`src/rtl/uart_tx_feeder.sv`:
```
// Buffers host words in a circular FIFO and paces them into a UART transmitter,
// one frame at a time, with a fixed idle gap after each completed frame.
module uart_tx_feeder #(
  parameter int INPUT_DATA_WIDTH = 8,
  parameter int FIFO_DEPTH       = 8,
  parameter int FRAME_GAP        = 2
) (
  input  logic                        clk,
  input  logic                        reset,
  input  logic                        s_valid,
  input  logic [INPUT_DATA_WIDTH-1:0] s_data,
  output logic                        s_ready,
  output logic                        tx_enable,
  output logic [INPUT_DATA_WIDTH-1:0] tx_data,
  input  logic                        tx_busy,
  output logic                        tx_done,
  output logic [$clog2(FIFO_DEPTH):0] fifo_count
);

  localparam int PTR_W = $clog2(FIFO_DEPTH);
  localparam int CNT_W = PTR_W + 1;
  localparam int GAP_W = (FRAME_GAP > 1) ? $clog2(FRAME_GAP) : 1;
  localparam logic [GAP_W-1:0] GAP_LAST = (FRAME_GAP > 0) ? GAP_W'(FRAME_GAP - 1) : '0;

  typedef enum logic [2:0] {
    IDLE,
    LAUNCH,
    WAIT_BUSY,
    WAIT_DONE,
    GAP
  } state_t;

  state_t                      state;
  state_t                      state_nxt;
  logic [INPUT_DATA_WIDTH-1:0] fifo_mem [FIFO_DEPTH];
  logic [PTR_W-1:0]            wr_ptr;
  logic [PTR_W-1:0]            rd_ptr;
  logic [GAP_W-1:0]            gap_cnt;
  logic [GAP_W-1:0]            gap_cnt_nxt;
  logic                        push;
  logic                        pop;
  logic                        launch_ok;
  logic                        tx_done_nxt;

  assign s_ready   = (fifo_count < CNT_W'(FIFO_DEPTH));
  assign push      = s_valid && s_ready;
  assign launch_ok = (fifo_count != '0) && !tx_busy;

  // Storage array carries no reset; the pointers alone define which entries are valid.
  always_ff @(posedge clk) begin
    if (push) begin
      fifo_mem[wr_ptr] <= s_data;
    end
  end

  always_ff @(posedge clk) begin
    if (!reset) begin
      wr_ptr     <= '0;
      rd_ptr     <= '0;
      fifo_count <= '0;
    end else begin
      if (push) begin
        wr_ptr <= wr_ptr + 1'b1;
      end
      if (pop) begin
        rd_ptr <= rd_ptr + 1'b1;
      end
      case ({push, pop})
        2'b10:   fifo_count <= fifo_count + 1'b1;
        2'b01:   fifo_count <= fifo_count - 1'b1;
        default: fifo_count <= fifo_count;
      endcase
    end
  end

  // Launch outputs are registered, so the FIFO head is only seen one clock after it lands.
  always_ff @(posedge clk) begin
    if (!reset) begin
      state     <= IDLE;
      tx_enable <= 1'b0;
      tx_done   <= 1'b0;
      tx_data   <= '0;
      gap_cnt   <= '0;
    end else begin
      state     <= state_nxt;
      tx_enable <= pop;
      tx_done   <= tx_done_nxt;
      gap_cnt   <= gap_cnt_nxt;
      if (pop) begin
        tx_data <= fifo_mem[rd_ptr];
      end
    end
  end

  always_comb begin
    state_nxt = state;
    case (state)
      IDLE: begin
        if (launch_ok) begin
          state_nxt = LAUNCH;
        end
      end
      LAUNCH: begin
        state_nxt = WAIT_BUSY;
      end
      WAIT_BUSY: begin
        if (tx_busy) begin
          state_nxt = WAIT_DONE;
        end
      end
      WAIT_DONE: begin
        if (!tx_busy) begin
          state_nxt = (FRAME_GAP == 0) ? IDLE : GAP;
        end
      end
      GAP: begin
        if (gap_cnt == GAP_LAST) begin
          state_nxt = IDLE;
        end
      end
      default: begin
        state_nxt = IDLE;
      end
    endcase
  end

  // Gap counter restarts from zero on every entry to GAP because it idles at zero elsewhere.
  always_comb begin
    pop         = 1'b0;
    tx_done_nxt = 1'b0;
    gap_cnt_nxt = '0;
    case (state)
      IDLE:      pop         = launch_ok;
      WAIT_DONE: tx_done_nxt = !tx_busy;
      GAP:       gap_cnt_nxt = gap_cnt + 1'b1;
      default:   pop         = 1'b0;
    endcase
  end

endmodule

```
`config.mk`:
```
export PLATFORM = ihp-sg13g2
export DESIGN_NAME = uart_tx_feeder
export DESIGN_NICKNAME = d
export VERILOG_FILES = /design/src/rtl/uart_tx_feeder.sv
export SDC_FILE = /design/constraint.sdc
export NUM_CORES = 1
export LEC_CHECK = 0
export ABC_AREA = 1
export BUFFER_PORTS_ARGS = -buffer_cell sg13g2_buf_2
export CORE_MARGIN = 20
export CORE_UTILIZATION = 54
export DETAILED_ROUTE_END_ITERATION = 10
export PLACE_DENSITY = 0.78
export SLEW_MARGIN = 20
export SYNTH_ARGS = -nofsm -noshare
export SYNTH_HDL_FRONTEND = slang
export SYNTH_SLANG_ARGS = --single-unit
```
`constraint.sdc`:
```
create_clock -name clk -period 1.1 [get_ports clk]
set_input_delay 0.33 -clock clk [delete_from_list [all_inputs] [get_ports clk]]
set_output_delay 0.33 -clock clk [all_outputs]
set_load 0.03 [all_outputs]
```
; ---- Word-level counts from Yosys, hierarchy flattened
; Memories as Yosys holds them, arrays and structs flattened. A register that Yosys moved wholly into a read port is not among the register bits.
; Cells that the tools add are included.
; W data, S select, Z words.
[totals]
reg_bits = 16
latchBits = 0
ram_bits = 64
romBits = 0
out_inout_bits = 15
word_cells = 43
memories = 1
[mem_list]
columns = name, depth, word_bits, rd, rd_clocked_by_memory_dff, wr, line
row1 = fifo_mem, 8, 8, 1, 1, 1, 35  ; logic [INPUT_DATA_WIDTH-1:0] fifo_mem [FIFO_DEPTH];
[op_classes]
addsub = 5
n_mul = 0
div_mod_pow = 0
magnitude_cmp = 1
n_eq_ne = 10
shift = 0
mux = 9
bitwise = 0
n_reduce_logical = 10
[ops]
columns = cell, n
row1 = $pmux W3 S5, 1
row2 = $mux W3, 4
row3 = $ne A2 B2 Y1 const B, 4
row4 = $pmux W4 S2, 1
row5 = $add A3 B1 Y3 const B, 2
row6 = $eq A3 B2 Y1 const B, 2
row7 = $add A4 B1 Y4 const B, 1
row8 = $lt A4 B4 Y1 const B, 1
row9 = $reduce_and A2 Y1, 2
row10 = $reduce_and A4 Y1, 1
row11 = $reduce_bool A4 Y1, 1
row12 = $sub A4 B1 Y4 const B, 1
row13 = $eq A3 B1 Y1 const B, 1
row14 = $eq A3 B3 Y1 const B, 1
row15 = $logic_not A3 Y1, 1
row16 = $mux W1, 3
row17 = $eq A2 B1 Y1 const B, 1
row18 = $eq A2 B2 Y1 const B, 1
row19 = $logic_and A1 B1 Y1, 2
row20 = $logic_not A1 Y1, 2
row21 = $reduce_bool A2 Y1, 1
row22 = $add A1 B1 Y1 const B, 1

; ---- Logic depth before layout (Yosys ltp)
; Gate-level depths: netlist (run 1).
[depth]
ltp_word = 5
ltp_mapped = 12
mapped_depth_nobuf = 12

; ---- Least setup slack after synthesis (run 1)
; Ideal clock, no wire load.
[synth_timing]
path_type = register -> register
start = register fifo_count[3]
end = register fifo_count[3]
arrival_time_ns = 1.027
required_ns = 0.974
slack_ns = -0.052
path_stages_with_launch = 12
cell_sequence = dfrbpq_1 > inv_2 > nand2_2 > nand3_1 > nor2_2 > a21oi_2 > nand2_2 > nand2_2 > nand2_1 > nand2_1 > nand2_2 > a21oi_2
[synth_lines]
columns = item, line
row1 = "start, declared", 17  ; output logic [$clog2(FIFO_DEPTH):0] fifo_count
row2 = "start signal, assigned", 69  ; 2'b10: fifo_count <= fifo_count + 1'b1;
row3 = "start signal, assigned", 70  ; 2'b01: fifo_count <= fifo_count - 1'b1;
row4 = "start signal, assigned", 71  ; default: fifo_count <= fifo_count;
row5 = $lt A4 B4 Y1 *, 45  ; assign s_ready = (fifo_count < CNT_W'(FIFO_DEPTH));
row6 = named net s_ready, 12  ; output logic s_ready,
row7 = $logic_and A1 B1 Y1 *, 46  ; assign push = s_valid && s_ready;
row8 = $eq A2 B1 Y1 / $eq A2 B2 Y1 (equally long branches), 68  ; case ({push, pop})
row9 = $pmux W4 S2 / $reduce_bool A2 Y1 (equally long branches), n/a
; The timed path passes the listed nets; every way through them passes the cells marked *.
; A chain may end at the register's enable or synchronous reset.

; ---- Final worst setup path (run 1)
[layout_timing]
start = register state[1]
end = register fifo_count[3]
[layout_via]
elab_chain_len = 4
[layout_lines]
columns = item, line
row1 = "start, declared", 33  ; state_t state;
row2 = "start signal, assigned", 85  ; state <= state_nxt;
row3 = $logic_not A3 Y1 *, 132  ; case (state)
row4 = $mux W1 *, 132
row5 = $eq A2 B1 Y1 / $eq A2 B2 Y1 (equally long branches), 68
row6 = $pmux W4 S2 / $reduce_bool A2 Y1 (equally long branches), n/a
; Every way passes the cells marked *; elsewhere a longest branch is shown, timed or not.

==> flow_metrics.tcl, run 1 <==
set metrics [dict create \
    slew_violations 0 \
    grt_pass1_vias 3573 \
    taps 0 \
    ir_worst_vdd_v 0.0242 \
    vias 3610 \
    drt-initial-drc-count 179 \
    clk_pin_slew_ns 0.03 \
    hold_path.class "in -> reg" \
    yosys-top-cells-area "dfrbpq_1 57%, nand2_1 6.2%, a21oi_1 6.2%, o21ai_1 5.7%, nand3_1 5.0%" \
    synth_top_area_share_pct 57.4 \
    die_y_um 158 \
    die-area_sq_um 24900 \
    path_max_fanout 3 \
    critical_path_required_ns 1.31 \
    max-cap-violations 0 \
    cts_tree "built" \
    wirelength_mm 14.2 \
    fmax_mhz 892 \
    drive_gt1_share_pct 19.1 \
    initial_core_util_pct 56.3 \
    num_io_pins 27 \
    route.detailed.drc 0 \
    violations "max-fanout violations, negative setup slack" \
    dr.pass1.iters 4 \
    cts_root_buffer "buf_4" \
    cp-end-kind "flip-flop" \
    fin_crit_sh_pct 102 \
    yosysTopAreaCell "dfrbpq_1" \
    diodes 0 \
    setup_viol 1 \
    yosys.area_share.xor_xnor_pct 0.580 \
    wl_metal4_um 581 \
    mappedNetlistArea_sq_um 7500 \
    power_per_cell_area_nw_per_um2 1110 \
    vias_per_cell 5.52 \
    worst_pin_slew_ns 0.239 \
    finalWorstSetupSlack_ns -0.0214 \
    cts.path.max_buffers 2 \
    area_delta_synth_final_pct 27.9 \
    ys_ff_latch 88 \
    track_usage_pct 8.14 \
    syn_area_per_cell_sq_um 16.5 \
    synth_comb_area_leader "simple AND/OR/NAND/NOR gates" \
    numPortBuffers 26 \
    fin_skew_ns 0.00393 \
    n_fill_cell 620 \
    hold_viol 0 \
    grt-ovfl-total 0 \
    wire_per_inst_um 21.7 \
    stdcell_area_sq_um 9600 \
    synthMuxAreaShare_pct 0 \
    yosys.cell_types.count 26 \
    antenna_left 0 \
    clk_latency_ns 0.34 \
    dpl-instance-area_sq_um 8890 \
    synth-simple-area-share_pct 22.8 \
    relSlewSlack_pct 90.5 \
    drt-metal2-wl_mm 7.60 \
    synth_compound_area_share_pct 13.9 \
    nets 660 \
    cts_buffers 17 \
    dieWidth_um 158 \
    p_leak_nw 295 \
    cts_htree_levels 4 \
    netlist_instances 456 \
    core_sq_um 13300 \
    worstSetupPathType "reg -> reg" \
    synth_seq_area_share_pct 57.4 \
    cts.sinks 88 \
    place_hpwl_mm 10.5 \
    grt_max_degree 17 \
    rows 30 \
    rsz0062_at_grt "true" \
    drv_fanout 1 \
    outcome "complete, but fails checks" \
    post-route-util_pct 72.0 \
    start_kind "flip-flop" \
    gp_congestion 0.465 \
    wl_metal3_mm 5.98 \
    grt_antenna_before_repair 0 \
    synth_warnings 1 \
    grt_pass1_wl_mm 22.4 \
    cp.arrival_ns 1.33 \
    timing.final.crit_period_ns 1.12 \
    top_layer_used "Metal5" \
]
power by group:
part / total, mW / internal, mW / switching (mW)
Combinational: 2.67 / 1.18 / 1.49
Sequential: 6.02 / 5.66 / 0.355
Clock: 1.93 / 1.12 / 0.808
worst max-delay path: stages (launching register included):
cell and delay [ns]:
dfrbpq_2 0.20, inv_4 0.02, nand2_2 0.05, nor2_2 0.09, nand3_1 0.18, nor2_2 0.10
a21oi_2 0.05, nand2_2 0.05, nand3_1 0.08, nand2_1 0.06, nand2_2 0.05, a21oi_2 0.06
logic make-up after synthesis:
kind of cell,after synthesis
XOR/XNOR,3
AND/OR/NAND/NOR,204
buffers and inverters,49
other,1
AO/OA/AOI/OAI,111
flip-flops,88
per-stage QoR:
stage          total power, mW  hold slack [ns]  std cells  TNS, ns  setup WS [ns]
6_report                  10.6            0.199        654  -0.0214        -0.0214
5_1_grt                   11.1            0.178        654   -0.477         -0.104
4_1_cts                   10.5            0.186        648  -0.0271        -0.0263
3_5_place_dp              8.43            0.277        616    -2.32         -0.135
3_3_place_gp              8.33            0.275        616    -1.04        -0.0607
2_1_floorplan             7.58            0.265        543        0         0.0181
layout make-up:
| type | count | area (sq um) | area share (%) |
|---|---|---|---|
| clock buffers | 17 | 392 | 4.08 |
| clock inverters | 8 | 43.5 | 0.454 |
| inverters | 29 | 183 | 1.91 |
| multi-input cells | 318 | 2840 | 29.6 |
| flip-flops and latches | 88 | 4330 | 45.1 |
| tie cells | 88 | 639 | 6.66 |
| repair buffers | 106 | 1180 | 12.3 |
cell usage in the layout, fill, tap and decap left out:
master	netlist	routed
a22oi_1	9	9
a21oi_2	3	6
dfrbpq_2	0	8
nand2b_1	31	31
nor2_1	41	36
buf_1	7	43
nand3b_1	1	1
nor3_2	2	2
xnor2_1	3	3
inv_4	2	3
nor3_1	8	8
nor2_2	4	9
tiehi	1	88
buf_4	3	11
inv_1	24	29
nand2_1	64	63
buf_16	0	1
o21ai_1	47	47
nand2_2	10	11
buf_8	2	30
a21oi_1	51	48
inv_2	3	5
a221oi_1	1	1
nand3_1	41	41
buf_2	8	38
nand2b_2	1	1
nor2b_1	1	1
dfrbpq_1	88	80
cells in the mapped netlist (all sizes together):
master / count
a21oi: 54
a221oi: 1
a22oi: 9
buf: 20
dfrbpq: 88
inv: 29
nand2: 74
nand2b: 32
nand3: 41
nand3b: 1
nor2: 45
nor2b: 1
nor3: 10
o21ai: 47
tiehi: 1
xnor2: 3
path summary, 6_finish.rpt:
path	cells after the start	startpoint	slack [ns]	to
max	11	state[1]	-0.02	fifo_count[3]
min	3	reset	0.20	fifo_count[2]
max reg2reg	11	state[1]	-0.02	fifo_count[3]
min reg2reg	2	fifo_mem[4][6]	0.29	fifo_mem[4][6]
sequential cells by signal, indices dropped and copies added, names as in the netlist:
name / count
fifo_mem: 64
tx_data: 8
fifo_count: 4
rd_ptr: 3
state: 3
wr_ptr: 3
gap_cnt: 1
tx_done: 1
tx_enable: 1
what timing repair did:
action / 4_1_cts / 5_1_grt
resized for setup: 12 / 25
setup buffers: 7 / 7
pin swaps: 9 / 18
endpoints found under the hold margin: 0 / 0
endpoints found under the setup margin: 8 / 26
hold buffers: 0 / 0
per-layer routing:
metal / vias up / global-route usage [%]
Metal1: 1901 / -
Metal2: 1623 / 20.6
Metal3: 84 / 12.6
Metal5: - / 0
Metal4: 2 / 0.354
No activity file was read; power rests on OpenSTA's default activity.
==> run 2: changes to the inputs <==
==> constraint.sdc (replaced) <==
create_clock -name clk -period 1.1 [get_ports clk]
set_input_delay 0.33 -clock clk [delete_from_list [all_inputs] [get_ports clk]]
set_output_delay 0.33 -clock clk [all_outputs]
set_load 0.005 [all_outputs]
==> run 2 against run 1 <==
The run ends with max-fanout violations unresolved; first-iteration DRC count rose by 13%; global-route usage barely moved; via count rose by 1.4%; wire length fell by 1.3%; design area rose by 0.59%; critical path depth rose by 1; sequential power barely moved; clock power barely moved; clock skew rose by 0.0074 ns; fmax rose by 2.6%; critical path type unchanged; largest cell class unchanged.
==> flow_metrics.tcl, run 2 (synthesis results as in run 1) <==
set metrics [dict create \
    p_int_mw 7.96 \
    outcome "complete, but fails checks" \
    fin_crit_sh_pct 99.4 \
    switching_power_mw 2.50 \
    layout_common_cells "88 x tiehi, 83 x dfrbpq_1, 62 x nand2_1, 50 x a21oi_1, 47 x o21ai_1" \
    largest_reg_flops 64 \
    cts.sinks 88 \
    power.total_mw 10.5 \
    grt-ovfl-total 0 \
    start_kind "flip-flop" \
    vias_per_cell 5.53 \
    gp_congestion 0.465 \
    timing.final.crit_period_ns 1.09 \
    crit_buf_inv 1 \
    wirelength_mm 14.0 \
    cts_buffers 17 \
    top_register "fifo_mem" \
    track_usage_pct 8.10 \
    hold_path.class "in -> reg" \
    cts_tree "built" \
    rows 30 \
    worst_path_max_delay_cell "dfrbpq_2" \
    cp_cell_sequence "nor2_2 > a21oi_2 > nand3_1 > buf_4 > nand2_2 > a21oi_2 > nand2_2 > nand2_2 > nand2_2 > nand2_1 > nand2_2 > a21oi_2" \
    grt_pass1_vias 3651 \
    route.detailed.drc 0 \
    path_max_fanout 4 \
    cts_root_buffer "buf_4" \
    drv_fanout 1 \
    num_io_pins 27 \
    numPortBuffers 26 \
    wl_metal4_um 407 \
    dr.pass1.iters 4 \
    p_comb_share_pct 24.2 \
    clk_pin_slew_ns 0.04 \
    p_leak_nw 289 \
    cts.path.max_buffers 2 \
    drt-metal2-wl_mm 7.79 \
    grt_antenna_before_repair 0 \
    top_regs "fifo_mem x64, tx_data x8, fifo_count x4" \
    ir_worst_vdd_v 0.0139 \
    cpMostUsedCell "nand2_2" \
    switching_share_pct 23.9 \
    seqPwrFrac_pct 57.3 \
    rsz0062_at_grt "true" \
    vias 3662 \
    initial_core_util_pct 56.3 \
    relSlewSlack_pct 91.2 \
    die_y_um 158 \
    worstSetupPathType "reg -> reg" \
    critical_path_required_ns 1.31 \
    cts_hold_buf 0 \
    grt_max_degree 17 \
    slew_violations 0 \
    cts_htree_levels 4 \
    layout_commonest_cell "tiehi" \
    max-cap-violations 0 \
    area_delta_synth_final_pct 28.6 \
    nets 668 \
    grt_pass1_wl_mm 22.8 \
    drt-initial-drc-count 202 \
    cpLargestDelayFamily "simple AND/OR/NAND/NOR gates" \
    hold_ws_ns 0.204 \
    taps 0 \
    power_per_cell_area_nw_per_um2 1080 \
    antenna_left 0 \
    fin_skew_ns 0.0114 \
    violations "max-fanout violations" \
    worst_pin_slew_ns 0.221 \
    core_sq_um 13300 \
    clk_latency_ns 0.34 \
    top_layer_used "Metal5" \
    p_clk_share_pct 18.5 \
    place_hpwl_mm 10.5 \
    worst_path_largest_cell_delay_ns 0.20 \
    setup_viol 0 \
    cp-end-kind "flip-flop" \
    die-area_sq_um 24900 \
    cp.arrival_ns 1.30 \
    fmax_mhz 915 \
    diodes 0 \
    drive_gt1_share_pct 18.9 \
    dieWidth_um 158 \
    wl_metal3_mm 5.77 \
    hold_viol 0 \
    wire_per_inst_um 21.1 \
]
-- run 2: routing by layer --
layer   track usage (%)  up-vias
Metal1                -     1912
Metal2             21.4     1662
Metal3             12.1       86
Metal4                0        2
Metal5                0        -
-- run 2: power groups by stage --
stage               Combinational, mW  Sequential, mW  Clock, mW
global route                     2.84            6.07       2.08
floorplan                        1.48            5.94          0
CTS                              2.33            6.00       1.97
detailed placement               2.25            6.03          0
finish                           2.53            6.00       1.94
global placement                 2.17            6.00          0
-- run 2: through the flow --
stage	util [%]	area (sq um)	cells	setup slack, ns	TNS (ns)
6_report	72.4	9650	662	0.00691	0
5_1_grt	72.4	9650	662	-0.0812	-0.400
4_1_cts	70.9	9460	652	-0.00655	-0.00655
3_5_place_dp	67.1	8950	622	-0.150	-3.51
3_3_place_gp	67.1	8950	622	-0.0701	-1.16
2_1_floorplan	-	8140	543	0.0401	0
-- run 2: final timing paths --
path | startpoint | to | slack (ns) | cells after the start
max | fifo_count[3] | fifo_count[3] | 0.007 | 12
min | reset | fifo_count[0] | 0.20 | 3
max reg2reg | fifo_count[3] | fifo_count[3] | 0.007 | 12
min reg2reg | fifo_mem[4][6] | fifo_mem[4][6] | 0.28 | 2
-- run 2: layout make-up --
cell class	count	area, sq um
Timing Repair Buffer	114	1250
Fill cell	631	3680
Sequential cell	88	4320
Tie cell	88	639
Clock inverter	8	43.5
Inverter	29	183
Clock buffer	17	392
Multi-Input combinational cell	318	2830
-- run 2: worst register-to-register path, delay by kind of cell (launching register included) --
kind                   cells  stage delay [ns]
AO/OA/AOI/OAI              3             0.21
flip-flops                 1             0.20
buffers and inverters      1             0.10
AND/OR/NAND/NOR            8             0.46
-- run 2: what timing repair did --
item | CTS | global route
setup buffers | 5 | 12
endpoints found under the setup margin | 11 | 45
pin swaps | 4 | 16
resized for setup | 8 | 27
==> run 3: changes to the inputs <==
--- a/config.mk
+++ b/config.mk
@@ -8,9 +8,9 @@
 export ABC_AREA = 1
 export BUFFER_PORTS_ARGS = -buffer_cell sg13g2_buf_2
 export CORE_MARGIN = 20
-export CORE_UTILIZATION = 54
+export CORE_UTILIZATION = 55
 export DETAILED_ROUTE_END_ITERATION = 10
-export PLACE_DENSITY = 0.78
+export PLACE_DENSITY = 0.76
 export SLEW_MARGIN = 20
 export SYNTH_ARGS = -nofsm -noshare
 export SYNTH_HDL_FRONTEND = slang
==> constraint.sdc (replaced) <==
create_clock -name clk -period 1.2 [get_ports clk]
set_input_delay 0.36 -clock clk [delete_from_list [all_inputs] [get_ports clk]]
set_output_delay 0.36 -clock clk [all_outputs]
set_load 0.005 [all_outputs]
==> run 3 against run 2 <==
The flow still finishes with violations (max-fanout violations); die area down 1.4%; clock power shrank 9%; via count down 5.0%; combinational power decreased by 20%; sequential share of layout area rose by 2.4 points; critical endpoint unchanged; critical path type unchanged; design area down 5.1%; wire length fell by 3.6%; clock skew decreased by 0.0046 ns; cell count is 4.8% lower; total power down 11%; sequential power is 8.2% lower; non-clock buffer count shrank 32.
==> flow_metrics.tcl, run 3 (synthesis results as in run 1) <==
set metrics [dict create \
    fin_crit_sh_pct 95.8 \
    stdcell_area_sq_um 9160 \
    seqPwrFrac_pct 59.2 \
    cp-end-kind "flip-flop" \
    grt_busiest_layer "Metal2" \
    use_metal3_pct 12.0 \
    register_area_sq_um 4320 \
    cts_buffers 17 \
    dpl-instance-area_sq_um 8680 \
    layout_commonest_cell "tiehi" \
    cts.sinks 88 \
    wirelength_mm 13.5 \
    dieWidth_um 157 \
    grt_pass1_wl_mm 21.5 \
    worst_pin_slew_ns 0.213 \
    hold_path.class "in -> reg" \
    fin_skew_ns 0.00673 \
    rows 30 \
    top_regs "fifo_mem x64, tx_data x8, fifo_count x4" \
    drive_gt1_share_pct 16.5 \
    antenna_left 0 \
    p_int_mw 7.10 \
    outcome "complete, but fails checks" \
    die-area_sq_um 24600 \
    max-cap-violations 0 \
    start_kind "flip-flop" \
    top_register "fifo_mem" \
    place_hpwl_mm 10.3 \
    largest_reg_flops 64 \
    layout.cells.non_filler 630 \
    timing.final.crit_period_ns 1.15 \
    place_inst 602 \
    dr.pass1.iters 4 \
    cp.arrival_ns 1.37 \
    drt-initial-drc-count 172 \
    drt-metal2-wl_mm 7.16 \
    critical_path_required_ns 1.42 \
    relSlewSlack_pct 91.5 \
    die_y_um 157 \
    cts_tree "built" \
    grt_use_metal2_pct 20.5 \
    fmax_mhz 870 \
    layout_common_cells "88 x tiehi, 83 x dfrbpq_1, 63 x nand2_1, 51 x a21oi_1, 47 x o21ai_1" \
    cts_hold_buf 0 \
    worstSetupPathType "reg -> reg" \
    cts_root_buffer "buf_4" \
    slew_violations 0 \
    power_per_cell_area_nw_per_um2 1020 \
    ir_worst_vdd_v 0.0164 \
    taps 0 \
    wl_metal3_mm 5.78 \
    grt_antenna_before_repair 0 \
    use_metal4_pct 0.132 \
    diodes 0 \
    nets 636 \
    wl_metal4_um 540 \
    p_comb_share_pct 21.8 \
    gp_congestion 0.467 \
    clk_latency_ns 0.34 \
    violations "max-fanout violations" \
    n_fill_cell 643 \
    multi_input_area_sq_um 2810 \
    hold_viol 0 \
    vias 3480 \
    grt-ovfl-total 0 \
    track_usage_pct 7.90 \
    initial_core_util_pct 56.7 \
    vias_per_cell 5.52 \
    wire_per_inst_um 21.4 \
    grt_pass1_vias 3499 \
    clk_pin_slew_ns 0.03 \
    rsz0062_at_grt "true" \
    switching_power_mw 2.21 \
    route.detailed.drc 0 \
    area_delta_synth_final_pct 22.1 \
    path_max_fanout 3 \
    switching_share_pct 23.7 \
    drv_fanout 1 \
    p_clk_share_pct 19.0 \
    grt_max_degree 17 \
    num_io_pins 27 \
    cts.path.max_buffers 2 \
    cts_htree_levels 4 \
    numPortBuffers 26 \
    setup_viol 0 \
    core_sq_um 13200 \
    p_leak_nw 303 \
]
[run 3: cell types whose count changed in the layout (fill, tap and decap cells not counted), sizes merged]
cell  previous run  this run
buf            131        99
[run 3: metal layers]
layer   up-vias  part of all wire (%)
Metal1     1843                     -
Metal2     1563                    53
Metal3       74                    43
Metal4        0                   4.0
Metal5        -                     0
[run 3: area by class of cell]
class | count | area share (%)
flip-flops and latches | 88 | 47.1
multi-input cells | 318 | 30.6
repair buffers | 82 | 8.57
tie cells | 88 | 6.97
clock inverters | 8 | 0.475
inverters | 29 | 1.92
clock buffers | 17 | 4.28
[run 3: final timing paths]
check / from / end / cells past startpoint / slack [ns]
max: state[1] / fifo_count[3] / 13 / 0.05
min: reset / state[2] / 3 / 0.23
max reg2reg: state[1] / fifo_count[3] / 13 / 0.05
min reg2reg: fifo_mem[4][3] / fifo_mem[4][3] / 2 / 0.29
[run 3: power by group through the flow]
stage                     logic, mW  registers, mW  clock network (mW)
final                          2.03           5.51                1.77
after detailed placement       1.97           5.54                   0
after global placement         1.90           5.52                   0
after global routing           2.31           5.58                1.92
after floorplan                1.36           5.45                   0
after CTS                      1.98           5.50                1.80
[run 3: timing repair]
action / CTS / global route
endpoints found under the setup margin: 0 / 13
resized for setup: 0 / 10
setup buffers: 0 / 3
[run 3: critical path, stage by stage, from the launching register on]
cell and delay, ns:
dfrbpq_2 0.20, inv_4 0.03, nand2_2 0.06, nor2_2 0.10, nand3_1 0.11, buf_4 0.10
nor2_2 0.06, a21oi_2 0.04, nand2_2 0.04, nand2_2 0.05, nand2_1 0.07, nand2_2 0.07
nand2_2 0.04, a21oi_2 0.05
[run 3: stage by stage]
stage / hold WS (ns) / power (mW) / setup TNS [ns] / util (%) / setup slack [ns]
6_report: 0.228 / 9.31 / 0 / 69.3 / 0.0506
5_1_grt: 0.219 / 9.80 / -0.0330 / 69.3 / -0.0330
4_1_cts: 0.213 / 9.29 / 0 / 68.9 / 0.0106
2_1_floorplan: 0.265 / 6.80 / 0 / - / 0.110
3_3_place_gp: 0.275 / 7.41 / -0.204 / 65.6 / -0.0322
3_5_place_dp: 0.279 / 7.51 / -0.325 / 65.6 / -0.0977
